## config.mk

```make
export PLATFORM = ihp-sg13g2
export DESIGN_NAME = alu_dispatch_flat
export DESIGN_NICKNAME = d
export VERILOG_FILES = /design/src/rtl/alu_dispatch_if.sv /design/src/rtl/alu_dispatch.sv /design/src/flat_wrapper.sv
export SDC_FILE = /design/constraint.sdc
export NUM_CORES = 1
export LEC_CHECK = 0
export BUFFER_PORTS_ARGS = -buffer_cell sg13g2_buf_2
export CAP_MARGIN = 25
export CORE_ASPECT_RATIO = 1.1
export CORE_UTILIZATION = 35
export CTS_BUF_LIST = sg13g2_buf_8 sg13g2_buf_16
export DETAILED_ROUTE_END_ITERATION = 10
export GPL_TIMING_DRIVEN = 0
export PLACE_DENSITY = 0.73
export SLEW_MARGIN = 5
export SYNTH_ARGS = -nofsm -noshare
export SYNTH_HDL_FRONTEND = slang
export SYNTH_SLANG_ARGS = --single-unit
```

## constraint.sdc

```tcl
create_clock -name clk -period 2 [get_ports clk]
set_input_delay 0.2 -clock clk [delete_from_list [all_inputs] [get_ports clk]]
set_output_delay 0.2 -clock clk [all_outputs]
set_load 0.005 [all_outputs]
```

## src/rtl/alu_dispatch_if.sv

```systemverilog
// Bus bundle between the ALU issue unit and its surroundings: upstream
// instruction handshake, ALU operand/result wires and downstream result handshake.
interface alu_dispatch_if;
    logic        in_valid;
    logic        in_ready;
    logic [31:0] instr;
    logic [31:0] rs_val;
    logic [31:0] rt_val;
    logic [31:0] alu_a;
    logic [31:0] alu_b;
    logic [3:0]  alucontrol;
    logic [31:0] alu_c;
    logic        alu_z;
    logic        out_valid;
    logic        out_ready;
    logic [31:0] result;
    logic        zflag;
    logic        branch_taken;
    logic        illegal;

    // Issue unit side: drives the ALU and both ready/valid responses.
    modport master (
        input  in_valid, instr, rs_val, rt_val, alu_c, alu_z, out_ready,
        output in_ready, alu_a, alu_b, alucontrol, out_valid,
        result, zflag, branch_taken, illegal
    );

    // Environment side: upstream source, the ALU itself and downstream sink.
    modport slave (
        output in_valid, instr, rs_val, rt_val, alu_c, alu_z, out_ready,
        input  in_ready, alu_a, alu_b, alucontrol, out_valid,
        result, zflag, branch_taken, illegal
    );
endinterface

```

## src/rtl/alu_dispatch.sv

```systemverilog
// Multi-cycle ALU issue unit: accepts one instruction, decodes it to an ALU
// control code, holds the operands for ALU_LAT cycles, captures the result
// and offers it downstream. One instruction in flight, no pipelining.
module alu_dispatch #(
    parameter int unsigned ALU_LAT = 2
) (
    input  logic          clk,
    input  logic          reset,
    alu_dispatch_if.master bus
);

    localparam int unsigned CNT_W = (ALU_LAT > 1) ? $clog2(ALU_LAT) : 1;
    localparam logic [CNT_W-1:0] CNT_LAST = CNT_W'(ALU_LAT - 1);

    typedef enum logic [1:0] {IDLE, ISSUE, DONE} state_t;

    localparam logic [5:0] OP_RTYPE = 6'h00;
    localparam logic [5:0] OP_BEQ   = 6'h04;
    localparam logic [5:0] OP_ADDI  = 6'h08;
    localparam logic [5:0] OP_LW    = 6'h23;
    localparam logic [5:0] OP_SW    = 6'h2B;

    state_t           state, state_next;
    logic [CNT_W-1:0] cnt;
    logic             beq_q;

    logic [5:0]  opcode;
    logic [5:0]  funct;
    logic [31:0] imm_sext;
    logic        dec_legal;
    logic        dec_beq;
    logic [31:0] dec_b;
    logic [3:0]  dec_code;
    logic        accept;
    logic        last_cycle;

    // rs/rt/rd/shamt fields are irrelevant here; operands arrive pre-read.
    logic unused_instr_bits;
    assign unused_instr_bits = ^bus.instr[25:16];

    assign opcode     = bus.instr[31:26];
    assign funct      = bus.instr[5:0];
    assign imm_sext   = {{16{bus.instr[15]}}, bus.instr[15:0]};
    assign accept     = (state == IDLE) && bus.in_valid;
    assign last_cycle = (state == ISSUE) && (cnt == CNT_LAST);

    // Decode opcode/funct into legality, operand B selection and ALU code.
    always_comb begin
        // NOTE: every output gets a default first so no path leaves it unassigned (no latch).
        dec_legal = 1'b0;
        dec_beq   = 1'b0;
        dec_b     = bus.rt_val;
        dec_code  = 4'b0000;
        case (opcode)
            OP_RTYPE: begin
                dec_legal = 1'b1;
                case (funct)
                    6'h20:   dec_code = 4'b0010;
                    6'h22:   dec_code = 4'b0110;
                    6'h24:   dec_code = 4'b0000;
                    6'h25:   dec_code = 4'b0001;
                    6'h2A:   dec_code = 4'b0111;
                    default: dec_legal = 1'b0;
                endcase
            end
            OP_ADDI, OP_LW, OP_SW: begin
                dec_legal = 1'b1;
                dec_b     = imm_sext;
                dec_code  = 4'b0010;
            end
            OP_BEQ: begin
                dec_legal = 1'b1;
                dec_beq   = 1'b1;
                dec_code  = 4'b0110;
            end
            default: dec_legal = 1'b0;
        endcase
    end

    // State register.
    always_ff @(posedge clk) begin
        // NOTE: sequential state uses non-blocking assignments so all flops update together.
        if (reset) state <= IDLE;
        else       state <= state_next;
    end

    // Next-state logic.
    always_comb begin
        state_next = state;
        case (state)
            IDLE:    if (bus.in_valid) state_next = dec_legal ? ISSUE : DONE;
            ISSUE:   if (cnt == CNT_LAST) state_next = DONE;
            DONE:    if (bus.out_ready) state_next = IDLE;
            default: state_next = IDLE;
        endcase
    end

    // Handshake outputs decoded from the state.
    always_comb begin
        bus.in_ready  = (state == IDLE);
        bus.out_valid = (state == DONE);
    end

    // Operand registers, settle counter and result capture.
    always_ff @(posedge clk) begin
        if (reset) begin
            bus.alu_a        <= '0;
            bus.alu_b        <= '0;
            bus.alucontrol   <= '0;
            bus.result       <= '0;
            bus.zflag        <= 1'b0;
            bus.branch_taken <= 1'b0;
            bus.illegal      <= 1'b0;
            beq_q            <= 1'b0;
            cnt              <= '0;
        end else begin
            if (accept && dec_legal) begin
                bus.alu_a      <= bus.rs_val;
                bus.alu_b      <= dec_b;
                bus.alucontrol <= dec_code;
                beq_q          <= dec_beq;
                cnt            <= '0;
            end
            // Illegal instructions skip the ALU and leave its inputs untouched.
            if (accept && !dec_legal) begin
                bus.result       <= '0;
                bus.zflag        <= 1'b0;
                bus.branch_taken <= 1'b0;
                bus.illegal      <= 1'b1;
            end
            if (state == ISSUE) begin
                cnt <= last_cycle ? '0 : cnt + CNT_W'(1);
            end
            // Branch decision uses the captured result, not the ALU's z flag.
            if (last_cycle) begin
                bus.result       <= bus.alu_c;
                bus.zflag        <= bus.alu_z;
                bus.branch_taken <= beq_q && (bus.alu_c == 32'd0);
                bus.illegal      <= 1'b0;
            end
        end
    end

endmodule
```

## src/flat_wrapper.sv

```systemverilog
// flat-port wrapper written by rule: the top's interface ports become plain ports
module alu_dispatch_flat 
#(
    parameter int unsigned ALU_LAT = 2
)
  (clk, reset, bus_in_valid, bus_instr, bus_rs_val, bus_rt_val, bus_alu_c, bus_alu_z, bus_out_ready, bus_in_ready, bus_alu_a, bus_alu_b, bus_alucontrol, bus_out_valid, bus_result, bus_zflag, bus_branch_taken, bus_illegal);
  alu_dispatch_if bus_i ();
  input  logic clk;
  input  logic reset;
  input wire logic [$bits(bus_i.in_valid)-1:0] bus_in_valid;
  input wire logic [$bits(bus_i.instr)-1:0] bus_instr;
  input wire logic [$bits(bus_i.rs_val)-1:0] bus_rs_val;
  input wire logic [$bits(bus_i.rt_val)-1:0] bus_rt_val;
  input wire logic [$bits(bus_i.alu_c)-1:0] bus_alu_c;
  input wire logic [$bits(bus_i.alu_z)-1:0] bus_alu_z;
  input wire logic [$bits(bus_i.out_ready)-1:0] bus_out_ready;
  output wire logic [$bits(bus_i.in_ready)-1:0] bus_in_ready;
  output wire logic [$bits(bus_i.alu_a)-1:0] bus_alu_a;
  output wire logic [$bits(bus_i.alu_b)-1:0] bus_alu_b;
  output wire logic [$bits(bus_i.alucontrol)-1:0] bus_alucontrol;
  output wire logic [$bits(bus_i.out_valid)-1:0] bus_out_valid;
  output wire logic [$bits(bus_i.result)-1:0] bus_result;
  output wire logic [$bits(bus_i.zflag)-1:0] bus_zflag;
  output wire logic [$bits(bus_i.branch_taken)-1:0] bus_branch_taken;
  output wire logic [$bits(bus_i.illegal)-1:0] bus_illegal;
  assign bus_i.in_valid = bus_in_valid;
  assign bus_i.instr = bus_instr;
  assign bus_i.rs_val = bus_rs_val;
  assign bus_i.rt_val = bus_rt_val;
  assign bus_i.alu_c = bus_alu_c;
  assign bus_i.alu_z = bus_alu_z;
  assign bus_i.out_ready = bus_out_ready;
  assign bus_in_ready = bus_i.in_ready;
  assign bus_alu_a = bus_i.alu_a;
  assign bus_alu_b = bus_i.alu_b;
  assign bus_alucontrol = bus_i.alucontrol;
  assign bus_out_valid = bus_i.out_valid;
  assign bus_result = bus_i.result;
  assign bus_zflag = bus_i.zflag;
  assign bus_branch_taken = bus_i.branch_taken;
  assign bus_illegal = bus_i.illegal;
  alu_dispatch #(.ALU_LAT(ALU_LAT)) u_core (.clk(clk), .reset(reset), .bus(bus_i));
endmodule
```

**Word level (Yosys, flattened, before mapping)**

Index checks and enable logic that the tools add are counted.

- Register bits after elaboration: 107
- Input bits: 133
- Output and inout bits: 105

- Reduce and logical (&&, ||, !) cells: 16
- Equal/unequal tests: 14
- Add/subtract/negate cells: 1
- Multiplexer cells: 19

Operators by type and width:

| cell | count |
|---|---|
| 2-to-1 mux 32 bit | 3 |
| equality test 6 bit (second input constant) | 7 |
| zero test 32 bit | 1 |
| case mux 3 bit (4 select lines) | 1 |
| case mux 4 bit (3 select lines) | 1 |
| 2-to-1 mux 1 bit | 8 |
| 2-to-1 mux 2 bit | 4 |
| equality test 6 x 3 -> 1 bit (second input constant) | 1 |
| equality test 6 x 4 -> 1 bit (second input constant) | 1 |
| zero test 6 bit | 1 |
| case mux 2 bit (3 select lines) | 1 |
| logical AND 1 bit | 5 |
| OR reduction 5 bit | 1 |
| != test 2 bit (second input constant) | 2 |
| nonzero test 2 bit | 2 |
| OR reduction 4 bit | 1 |
| AND reduction 3 bit | 1 |
| OR reduction 3 bit | 1 |
| equality test 2 x 1 -> 1 bit (second input constant) | 1 |
| equality test 2 bit (second input constant) | 1 |
| zero test 2 bit | 1 |
| != test 2 x 1 -> 1 bit (second input constant) | 1 |
| case mux 1 bit (2 select lines) | 1 |
| OR reduction 2 bit | 1 |
| 2 further kinds | 2 |

**Depth between registers and ports, before layout**

Gate-level depths: netlist of the first run.

- Depth in word-level cells: 8
- Depth in mapped cells: 9
- Mapped depth without buffers: 5

**Least setup slack after synthesis of the first run**

No wires, ideal clock.

- Path kind: input to register
- Start: input bus_instr[31]
- End: register u_core.bus.alu_b[24] (netlist name)
- Slack: 0.674 ns
- Data arrival time: 1.188 ns
- Path buffers: 3
- Cell stages on the path: 8
- Required time: 1.862 ns
- Path through: or4_1 > nor3_2 > and4_1 > buf_8 > nor2_2 > buf_8 > buf_16 > a221oi_1

- Longest elaborated chain between the ends: 4
- Elaborated cells between the ends (all ways): 10
- Those cells by class: 4 x eq/ne; 2 x mux; 4 x reduce/logical

Ends and longest elaborated chain:

| item | RTL line | source |
|---|---|---|
| start: declaration | flat_wrapper.sv:11 | `input wire logic [$bits(bus_i.instr)-1:0] bus_instr;` |
| equality test 6 x 4 -> 1 bit, or another cell as far along | alu_dispatch.sv:54 | `case (opcode)` |
| OR reduction 4 bit (no line) | - |  |
| case mux 1 bit (2 select lines) | alu_dispatch.sv:54 |  |
| logical AND 1 bit | alu_dispatch.sv:117 | `if (accept && dec_legal) begin` |

Parallel ways exist; a longest one is shown, timed or not.
A chain may end at the register's enable or synchronous reset.

**Worst setup path after layout of the first run**

- Start: input bus_instr[31]
- End: register u_core.bus.alucontrol[1] (netlist name)

- Longest elaborated chain between the ends: 4
- Elaborated cells between the ends (all ways): 10
- Those cells by class: 4 x eq/ne; 2 x mux; 4 x reduce/logical

Ends and longest elaborated chain:

| item | RTL line |
|---|---|
| equality test 6 x 4 -> 1 bit, or another cell as far along | alu_dispatch.sv:54 |
| OR reduction 4 bit (no line) | - |
| case mux 1 bit (2 select lines) | alu_dispatch.sv:54 |
| logical AND 1 bit | alu_dispatch.sv:117 |

Parallel ways exist; a longest one is shown, timed or not.

==> qor.yml, run 1 <==
setup_path:
  crit_path_start: "bus_instr[31]"
  cp_max_fo: 8
  critPathKind: "primary input to register"
  required_ns: 2.15
  r2r_cells: 10
  endpoint_kind: "register"
  reg2reg_to: "u_core.bus.alucontrol[1]"
  crit_end: "u_core.bus.alucontrol[1]"
  ff2ff_setup_slack_ns: 0.29
  worstPathArrival_ns: 1.88
  reg2reg_from: "u_core.state[0]"
  start_kind: "primary input"
floorplanning:
  ios: 238
  fp.dieW_um: 191
  die-area_um2: 39400
  start_util: 0.354
  tapCellCount: 0
  core_area_um2: 26500
  rows: 45
  fp.dieH_um: 207
synth:
  ys_warn_count: 1
  yosysSeqAreaShare: 0.555
  synthFlopType: "dfrbpq_1"
  synth_cells: 531
  syn_area_um2: 9360
  yosysUniqueCellTypes: 31
  ys_ff_latch: 106
  postSynthAreaPerCell_um2: 17.6
cts:
  cts-buffers-inserted: 17
  cts.sinks: 106
  clockBufferDepth: 2
  cts_setup_buffers: 0
  htreeDepth: 4
  cts-root-buf: "buf_8"
  clock_latency_ns: 0.30
  path_clk_slew_ns: 0.03
  postCtsHoldBufs: 0
  cts_tree: "built"
  postCtsResizedCells: 0
power:
  clock_power_share: 0.364
  power_frac_seq: 0.582
  p_comb_frac: 0.054
  power.density_nw_per_um2: 378
  switching_share: 0.154
  power_switching_mw: 0.772
  p_leak_nw: 889
  internal_power_mw: 4.23
  irDropWorstVdd_v: 0.00667
grt:
  grt_pass1_wl_mm: 37.8
  first_global_vias: 5280
  gr-total-overflow: 0
  grt_start_max_net_pins: 17
  grt_util_all_layers: 0.0864
  antenna_found_initial: 0
timing:
  rsz0062_at_grt: "false"
  worst_pin_slew_ns: 0.328
  hold_viol: 0
  timing.slew.headroom: 0.869
  fmax_mhz: 578
  timing.final.crit_share: 0.865
  setup_violations: 0
  clock-skew-final_ns: 0.00193
  drv_fanout: 1
  drv_slew: 0
  fin_crit_ns: 1.73
  holdWs_ns: 0.0818
  fin_ws_ns: 0.269
finish:
  final_nets: 1056
  syn_to_final_growth_pct: 41.6
  drive_gt1_frac: 0.291
  antenna-diode-count: 0
routing:
  drtIter0Drc: 249
  wl_mm: 25.7
  wl_per_cell_um: 27.7
  via_per_inst: 5.55
  vias: 5142
  drc: 0
  dr.pass1.iters: 4
  ant_nets: 0
status:
  violations: "max-fanout violations"
  status: "complete, but fails checks"
min_path:
  hp-class: "primary input to register"
flow_run:
  max_cap_viol_count: 0
placed_design:
  place_hpwl_mm: 21.6
  gp_congestion: 0.563
  port_buffers: 225
  place_ws_ns: -0.0129
[per-layer routing]
layer | track usage | vias up | wire, µm
Metal2 | 0.228 | 2363 | 14100
Metal5 | 0 | - | 0
Metal4 | 0.00102 | 0 | 885
Metal1 | - | 2656 | -
Metal3 | 0.128 | 123 | 10600
[cells by family (layout without fill, tap and decap cells)]
logic type | Yosys count | in the layout | share of synthesized area
AND/OR/NAND/NOR | 169 | 169 | 0.164
flip-flops | 106 | 106 | 0.555
buffers and inverters | 88 | 379 | 0.0824
other | 2 | 107 | 0.00155
AO/OA/AOI/OAI | 165 | 165 | 0.195
multiplexers | 1 | 1 | 0.00194
[cell usage in the layout (no fill, tap or decap), types with 2 or more instances in the layout]
master,netlist,routed
buf_2,11,236
dfrbpq_1,106,106
tiehi,1,106
buf_1,27,70
a21oi_1,55,55
inv_1,36,42
nor3_1,37,37
a21o_1,37,37
nand3_1,37,37
o21ai_1,35,35
a221oi_1,34,34
and2_1,33,33
nand2_1,24,24
buf_16,1,17
nor4_1,11,11
nor2_1,8,8
buf_4,8,8
buf_8,5,6
a22oi_1,4,4
nand2b_1,3,3
nand4_1,3,3
nor2_2,2,2
or2_1,2,2
and4_1,2,2
and3_1,2,2
nor2b_1,2,2
[cell usage after synthesis, types with 3 or more instances]
cell | number | area share
dfrbpq_1 | 106 | 0.55
a21oi_1 | 55 | 0.053
a21o_1 | 37 | 0.050
nand3_1 | 37 | 0.036
nor3_1 | 37 | 0.036
inv_1 | 36 | 0.021
o21ai_1 | 35 | 0.034
a221oi_1 | 34 | 0.053
and2_1 | 33 | 0.032
buf_1 | 27 | 0.021
nand2_1 | 24 | 0.019
buf_2 | 11 | 0.011
nor4_1 | 11 | 0.013
buf_4 | 8 | 0.012
nor2_1 | 8 | 0.0062
buf_8 | 5 | 0.013
a22oi_1 | 4 | 0.0046
nand2b_1 | 3 | 0.0029
nand4_1 | 3 | 0.0035
[flip-flops by register name, indices dropped and copies added, names as in the netlist]
signal and cells:
u_core.bus.alu_a 32, u_core.bus.alu_b 32, u_core.bus.result 32, u_core.bus.alucontrol 3, u_core.state 2, u_core.beq_q 1
u_core.bus.branch_taken 1, u_core.bus.illegal 1, u_core.bus.zflag 1, u_core.cnt 1
[worst max-delay path: stages]
cell      delay, ns
buf_2          0.08
nor3_1         0.15
a21o_1         0.14
buf_4          0.09
buf_1          0.17
a21o_1         0.15
buf_2          0.10
nor2_2         0.05
buf_8          0.08
buf_1          0.18
buf_16         0.13
buf_1          0.15
a221oi_1       0.20
[layout make-up]
type,count,area (µm²)
sequential,106,5190
clock buffer,17,749
inverter,36,196
clock inverter,6,32.7
timing repair buffer,268,2350
tie,107,777
fill,1606,13200
buffer,52,575
multi-input combinational,335,3380
[worst min-delay path by stage]
stage                             startpoint              endpoint  slack [ns]  cells past startpoint
after global routing          bus_rs_val[29]  u_core.bus.alu_a[29]        0.06                      3
after global placement    u_core.bus.illegal    u_core.bus.illegal        0.27                      2
after floorplan           u_core.bus.illegal    u_core.bus.illegal        0.27                      2
after CTS                     bus_rs_val[23]  u_core.bus.alu_a[23]        0.06                      3
final                          bus_rs_val[4]   u_core.bus.alu_a[4]        0.08                      3
after detailed placement  u_core.bus.illegal    u_core.bus.illegal        0.28                      2
[power by group through the flow]
stage	clock network, mW	logic (mW)	registers [mW]
2_1_floorplan	0	0.112	2.94
3_3_place_gp	0	0.250	2.94
3_5_place_dp	0	0.264	2.94
4_1_cts	1.86	0.265	2.91
5_1_grt	1.93	0.299	2.91
6_report	1.82	0.270	2.91
[stage by stage]
stage	power, mW	cells	TNS (ns)	util	area, µm²
2_1_floorplan	3.05	636	0	-	10100
3_3_place_gp	3.19	861	0	0.460	12200
3_5_place_dp	3.20	904	-0.0129	0.472	12500
4_1_cts	5.03	927	0	0.501	13300
5_1_grt	5.14	927	0	0.501	13300
6_report	5.00	927	0	0.501	13300
(Power assumes the default switching activity.)
==> inputs of run 2 (changes only) <==
--- a/config.mk
+++ b/config.mk
@@ -5,7 +5,7 @@
 export SDC_FILE = /design/constraint.sdc
 export NUM_CORES = 1
 export LEC_CHECK = 0
-export BUFFER_PORTS_ARGS = -buffer_cell sg13g2_buf_2
+export BUFFER_PORTS_ARGS = -buffer_cell sg13g2_buf_4
 export CAP_MARGIN = 25
 export CORE_ASPECT_RATIO = 1.1
 export CORE_UTILIZATION = 35
==> run 2 against run 1 <==
Effect of this change:
- the run still ends with max-fanout violations unresolved
- clock power barely moved
- clock skew is 0.0018 ns higher
- global-route usage grew 0.22 points
- cell area up 9.2%
- sequential power is essentially flat
- combinational power grew 23%
- non-clock buffer count is the same
- critical path depth shrank 2
- largest cell class unchanged
==> qor.yml, run 2 (synthesis results as in run 1) <==
routing:
  drc: 0  # unchanged
  drtIter0Drc: 234  # -6.0%
  ant_nets: 0  # unchanged
  vias: 5075  # -1.3%
  via_per_inst: 5.47  # -1.3%
  wl_per_cell_um: 28.1  # +1.3%
  dr.pass1.iters: 4  # unchanged
  wl_mm: 26.0  # +1.3%
floorplanning:
  start_util: 0.354  # unchanged
  die-area_um2: 39400  # unchanged
  tapCellCount: 0  # unchanged
  rows: 45  # unchanged
  core_area_um2: 26500  # unchanged
  fp.dieW_um: 191  # unchanged
  fp.dieH_um: 207  # unchanged
  ios: 238  # unchanged
cts:
  clockBufferDepth: 2  # unchanged
  cts-root-buf: "buf_8"
  cts.sinks: 106  # unchanged
  clock_latency_ns: 0.30  # about the same
  cts-buffers-inserted: 17  # unchanged
  path_clk_slew_ns: 0.03  # about the same
  cts_tree: "built"
  htreeDepth: 4  # unchanged
  cts_setup_buffers: 0  # unchanged
  postCtsHoldBufs: 0  # unchanged
  postCtsResizedCells: 0  # unchanged
power:
  switching_share: 0.153  # -0.00103
  p_comb_frac: 0.065  # +0.011
  power.density_nw_per_um2: 350  # -7.2%
  power_switching_mw: 0.777  # +0.68%
  p_leak_nw: 857  # -3.7%
  power_frac_seq: 0.575  # -0.007
  internal_power_mw: 4.29  # +1.5%
  irDropWorstVdd_v: 0.00375  # -44%
  clock_power_share: 0.360  # -0.004
timing:
  hold_viol: 0  # unchanged
  rsz0062_at_grt: "false"
  fin_crit_ns: 1.69  # -0.0398 ns
  worst_pin_slew_ns: 0.296  # -0.0316 ns
  drv_fanout: 1  # unchanged
  tns_ns: 0  # unchanged
  setup_violations: 0  # unchanged
  clock-skew-final_ns: 0.00377  # +0.00184 ns
  fmax_mhz: 591  # +2.4%
  timing.slew.headroom: 0.882  # +0.0126
  drv_slew: 0  # unchanged
  timing.final.crit_share: 0.846  # -0.0199
  fin_ws_ns: 0.309  # +0.0398 ns
setup_path:
  reg2reg_to: "u_core.bus.alucontrol[1]"
  r2r_cells: 10  # unchanged
  reg2reg_from: "u_core.state[0]"
  worstPathArrival_ns: 1.84  # -0.04 ns
  cp_max_fo: 8  # unchanged
  critPathKind: "primary input to register"
  start_kind: "primary input"
  required_ns: 2.15  # about the same
  ff2ff_setup_slack_ns: 0.31  # +0.02 ns
  endpoint_kind: "register"
grt:
  antenna_found_initial: 0  # unchanged
  grt_util_all_layers: 0.0886  # +0.00217
  first_global_vias: 5376  # +1.8%
  grt_pass1_wl_mm: 38.5  # +2.0%
  gr-total-overflow: 0  # unchanged
  grt_start_max_net_pins: 17  # unchanged
status:
  status: "complete, but fails checks"
  violations: "max-fanout violations"
finish:
  drive_gt1_frac: 0.291  # unchanged
  layout_common_cells: "233 x buf_4, 106 x dfrbpq_1, 106 x tiehi"
  nFillCells: 1487  # -7.4%
  design_area_um2: 14500  # +9.2%
  layout_commonest_cell: "buf_4"
  antenna-diode-count: 0  # unchanged
  final_nets: 1056  # unchanged
  syn_to_final_growth_pct: 54.7
  fin_util: 0.547  # +0.0463
  largestRegisters: "u_core.bus.alu_a x32, u_core.bus.alu_b x32, u_core.bus.result x32"
placed_design:
  port_buffers: 225  # unchanged
  gp_congestion: 0.556  # -1.3%
  placed_cell_area_um2: 13700  # +9.8%
  place_ws_ns: 0.0206  # +0.0335 ns
  place_hpwl_mm: 22.0  # +2.0%
min_path:
  hold_path_end: "u_core.bus.alu_a[7]"
  hp-start: "bus_rs_val[7]"
  min_path_cells: 3  # unchanged
  hp-class: "primary input to register"
flow_run:
  max_cap_viol_count: 0  # unchanged
## run 2: worst max-delay path by stage
stage,to,slack [ns],start
2_1_floorplan,u_core.bus.alu_b[24],0.67,bus_instr[31]
3_3_place_gp,u_core.bus.alucontrol[1],0.44,bus_instr[31]
3_5_place_dp,u_core.bus.alucontrol[1],0.02,bus_instr[31]
4_1_cts,u_core.bus.alucontrol[1],0.27,u_core.state[0]
5_1_grt,u_core.bus.alu_b[27],0.17,u_core.state[0]
6_report,u_core.bus.alucontrol[1],0.31,bus_instr[31]
## run 2: per-layer routing
metal / track usage / vias up / routed length (µm)
Metal2: 0.231 / 2306 / 14400
Metal5: 0 / - / 0
Metal4: 0.00318 / 0 / 869
Metal1: - / 2662 / -
Metal3: 0.131 / 107 / 10700
## run 2: stage by stage
| step | power (mW) | cells | hold slack [ns] |
|---|---|---|---|
| 6_report | 5.07 | 927 | 0.0777 |
| 5_1_grt | 5.22 | 927 | 0.0481 |
| 4_1_cts | 5.11 | 927 | 0.0399 |
| 3_5_place_dp | 3.27 | 904 | 0.281 |
| 3_3_place_gp | 3.25 | 861 | 0.279 |
| 2_1_floorplan | 3.05 | 636 | 0.269 |
## run 2: power groups by stage
stage                     logic (mW)  clock network, mW  registers, mW
after floorplan                0.112                  0           2.94
after global placement         0.313                  0           2.94
after detailed placement       0.327                  0           2.94
after CTS                      0.329               1.87           2.91
after global routing           0.363               1.94           2.91
final                          0.331               1.83           2.91
## run 2: worst max-delay path, cell delays in order
cell and delay (ns):
buf_4 0.06, or4_1 0.24, nor3_2 0.24, and4_1 0.24, buf_8 0.09, nor2_2 0.04
buf_8 0.08, buf_1 0.18, buf_16 0.13, buf_1 0.16, a221oi_1 0.19
## run 2: final cells by class
class / instances / area (µm²) / area share
Sequential cell: 106 / 5190 / 0.359
Multi-Input combinational cell: 335 / 3380 / 0.233
Inverter: 36 / 196 / 0.0135
Timing Repair Buffer: 268 / 3580 / 0.247
Buffer: 52 / 575 / 0.0397
Clock inverter: 6 / 32.7 / 0.00226
Tie cell: 107 / 777 / 0.0536
Clock buffer: 17 / 749 / 0.0517
==> inputs of run 3 (changes only) <==
--- a/config.mk
+++ b/config.mk
@@ -5,6 +5,7 @@
 export SDC_FILE = /design/constraint.sdc
 export NUM_CORES = 1
 export LEC_CHECK = 0
+export ABC_AREA = 1
 export BUFFER_PORTS_ARGS = -buffer_cell sg13g2_buf_4
 export CAP_MARGIN = 25
 export CORE_ASPECT_RATIO = 1.1
@@ -12,7 +13,7 @@
 export CTS_BUF_LIST = sg13g2_buf_8 sg13g2_buf_16
 export DETAILED_ROUTE_END_ITERATION = 10
 export GPL_TIMING_DRIVEN = 0
-export PLACE_DENSITY = 0.73
+export PLACE_DENSITY = 0.72
 export SLEW_MARGIN = 5
 export SYNTH_ARGS = -nofsm -noshare
 export SYNTH_HDL_FRONTEND = slang
==> constraint.sdc (replaced) <==
create_clock -name clk -period 1.63 [get_ports clk]
set_input_delay 0.163 -clock clk [delete_from_list [all_inputs] [get_ports clk]]
set_output_delay 0.163 -clock clk [all_outputs]
set_load 0.005 [all_outputs]
==> run 3 against run 2 <==
Effect of this change:
- the flow still finishes with violations (max-fanout violations)
- register-to-register slack worse by 0.12 ns
- worst setup slack worse by 0.12 ns
- die area is 5.6% higher
- cell area is 4.4% higher
- routed wire length is 4.5% lower
- global-route usage is 0.74 points lower
- synthesized area is 6.8% higher
- clock power is 23% higher
- via count is 3.2% lower
- clock-buffer cell count stayed put
- critical path type is now register to register
==> qor.yml, run 3 <==
status:
  status: "complete, but fails checks"
  violations: "max-fanout violations"
finish:
  syn_to_final_growth_pct: 51.2
  layout_common_cells: "237 x buf_4, 106 x nor2_1, 106 x dfrbpq_1, 106 x tiehi, 52 x buf_1"
  nFillCells: 1596  # +7.3%
  drive_gt1_frac: 0.370  # +0.0789
  fin_util: 0.541  # -0.00684
  largestRegisters: "u_core.bus.alu_a x32, u_core.bus.alu_b x32, u_core.bus.result x32"
  antenna-diode-count: 0  # unchanged
  final_nets: 1115  # +5.6%
  layout_commonest_cell: "buf_4"
placed_design:
  place_hpwl_mm: 21.0  # -4.7%
  gp_congestion: 0.559  # +0.67%
  port_buffers: 225  # unchanged
grt:
  grt_pass1_wl_mm: 37.5  # -2.7%
  first_global_vias: 5243  # -2.5%
  grt_start_max_net_pins: 17  # unchanged
  gr-total-overflow: 0  # unchanged
  grt_util_all_layers: 0.0812  # -0.00738
  antenna_found_initial: 0  # unchanged
routing:
  wl_metal4_um: 417  # -52%
  drtIter0Drc: 276  # +18%
  drc: 0  # unchanged
  via_per_inst: 4.98  # -9.0%
  vias: 4913  # -3.2%
  route.metal3.wl_mm: 11.0  # +2.6%
  wl_per_cell_um: 25.2  # -10%
  metal2Wirelength_mm: 13.4  # -7.0%
  ant_nets: 0  # unchanged
  dr.pass1.iters: 4  # unchanged
  wl_mm: 24.8  # -4.5%
setup_path:
  critPathSlowestCell: "dfrbpq_1"
  required_ns: 1.80  # -0.35 ns
  cp_cell_sequence: "nor2_1 > inv_1 > nor2_1 > nand2_2 > buf_8 > inv_8 > buf_16 > buf_4 > buf_16 > buf_2 > nor2_2 > nor3_2"
  critPathMaxStageDelay_ns: 0.18  # -0.06 ns
  cp_max_fo: 8  # unchanged
  r2r_cells: 12  # +2
  critPathKind: "register to register"
  endpoint_kind: "register"
  worstPathArrival_ns: 1.61  # -0.23 ns
  start_kind: "register"
synth:
  postSynthAreaPerCell_um2: 16.9  # -4.3%
  ys_warn_count: 1  # unchanged
  yosysSeqAreaShare: 0.519  # -0.0356
  synthTopCellsByCount: "106 x dfrbpq_1, 106 x nor2_1, 49 x nand2_1"
  synth_area_leader_cell: "dfrbpq_1"
  synth.area.top_cells: "dfrbpq_1 52%, nor2_1 7.7%, nor3_2 6.7%"
  yosysUniqueCellTypes: 27  # -13%
  synth_top_cell_area_share: 0.519  # -0.0356
  synth_cells: 593  # +12%
  syn_area_um2: 10000  # +6.8%
  ys_ff_latch: 106  # unchanged
  synthFlopType: "dfrbpq_1"
timing:
  tns_ns: 0  # unchanged
  fin_crit_ns: 1.44
  worst_pin_slew_ns: 0.259  # -0.0374 ns
  hold_viol: 0  # unchanged
  clock-skew-final_ns: 0.00281  # -0.000952 ns
  fmax_mhz: 695
  timing.slew.headroom: 0.897  # +0.0149
  drv_slew: 0  # unchanged
  rsz0062_at_grt: "false"
  drv_fanout: 1  # unchanged
  setup_violations: 0  # unchanged
  timing.final.crit_share: 0.883
cts:
  cts_tree: "built"
  clock_latency_ns: 0.30  # about the same
  cts-buffers-inserted: 17  # unchanged
  path_clk_slew_ns: 0.03  # about the same
  cts-root-buf: "buf_8"
  clockBufferDepth: 2  # unchanged
  cts.sinks: 106  # unchanged
  htreeDepth: 4  # unchanged
floorplanning:
  start_util: 0.358  # +0.00385
  core_area_um2: 28000  # +5.7%
  tapCellCount: 0  # unchanged
  fp.dieH_um: 212  # +2.8%
  ios: 238  # unchanged
  die-area_um2: 41600  # +5.6%
  rows: 46  # +2.2%
  fp.dieW_um: 196  # +2.7%
power:
  power_frac_seq: 0.568  # -0.007
  p_comb_frac: 0.075  # +0.010
  irDropWorstVdd_v: 0.00373  # -0.73%
  clock_power_share: 0.356  # -0.004
  power.density_nw_per_um2: 419  # +19%
  internal_power_mw: 5.33  # +24%
  p_leak_nw: 917  # +7.0%
  switching_share: 0.158  # +0.00442
  power_switching_mw: 0.997  # +28%
flow_run:
  max_cap_viol_count: 0  # unchanged
min_path:
  min_path_cells: 3  # unchanged
  hp-class: "primary input to register"
-- run 3: what timing repair did --
| action | in CTS | in global routing |
|---|---|---|
| setup endpoints to repair | 32 | 31 |
| hold buffers | 0 | 0 |
| resized for setup | 5 | 1 |
| setup buffers | 0 | 0 |
-- run 3: worst max-delay path, delay by kind of cell, from the launching register on --
kind	cells	cell delay, ns
buffers and inverters	7	0.67
and+or+nand+nor	5	0.45
DFF	1	0.18
-- run 3: final timing paths --
kind,slack [ns],endpoint,from
min,0.04,u_core.bus.zflag,bus_alu_z
max reg2reg,0.19,u_core.bus.alu_b[11],u_core.state[1]
min reg2reg,0.30,u_core.bus.illegal,u_core.bus.illegal
max,0.19,u_core.bus.alu_b[11],u_core.state[1]
-- run 3: per-stage QoR --
| step | hold slack [ns] | worst slack [ns] | cell area [µm²] | std cells | power, mW |
|---|---|---|---|---|---|
| 2_1_floorplan | 0.274 | 0.559 | 10800 | 698 | 3.82 |
| 3_3_place_gp | 0.286 | 0.334 | 14000 | 923 | 4.09 |
| 3_5_place_dp | 0.291 | -0.379 | 14300 | 963 | 4.11 |
| 4_1_cts | 0.0206 | 0.0543 | 15100 | 986 | 6.37 |
| 5_1_grt | 0.0164 | 0.0365 | 15100 | 986 | 6.50 |
| 6_report | 0.0414 | 0.191 | 15100 | 986 | 6.33 |
-- run 3: cells by family (layout without fill, tap and decap cells) --
logic type      count (synthesis)  in the layout  share of synthesized area
simple gates                  329            329                      0.311
compound gates                 60             60                     0.0544
mux                            15             15                     0.0272
other cells                     2            107                    0.00145
flops                         106            106                      0.519
buf+inv                        81            369                     0.0869
-- run 3: cell type report --
cell class                      count  area [µm²]  area share
Buffer                             44         653      0.0432
Sequential cell                   106        5190       0.344
Clock buffer                       17         749      0.0496
Timing Repair Buffer              265        3570       0.236
Inverter                           37         216      0.0143
Tie cell                          107         777      0.0514
Clock inverter                      6        32.7     0.00216
Multi-Input combinational cell    404        3920       0.260
-- run 3: power groups by stage --
stage	Clock [mW]	Sequential [mW]	Combinational, mW
floorplan	0	3.63	0.192
global placement	0	3.63	0.460
detailed placement	0	3.63	0.477
CTS	2.30	3.59	0.479
global route	2.38	3.60	0.524
finish	2.25	3.60	0.477
-- run 3: routing by layer --
layer	up-vias	share of wire	GRT usage
Metal2	2159	0.54	0.206
Metal3	50	0.44	0.127
Metal1	2704	-	-
Metal5	-	0	0
Metal4	0	0.017	0
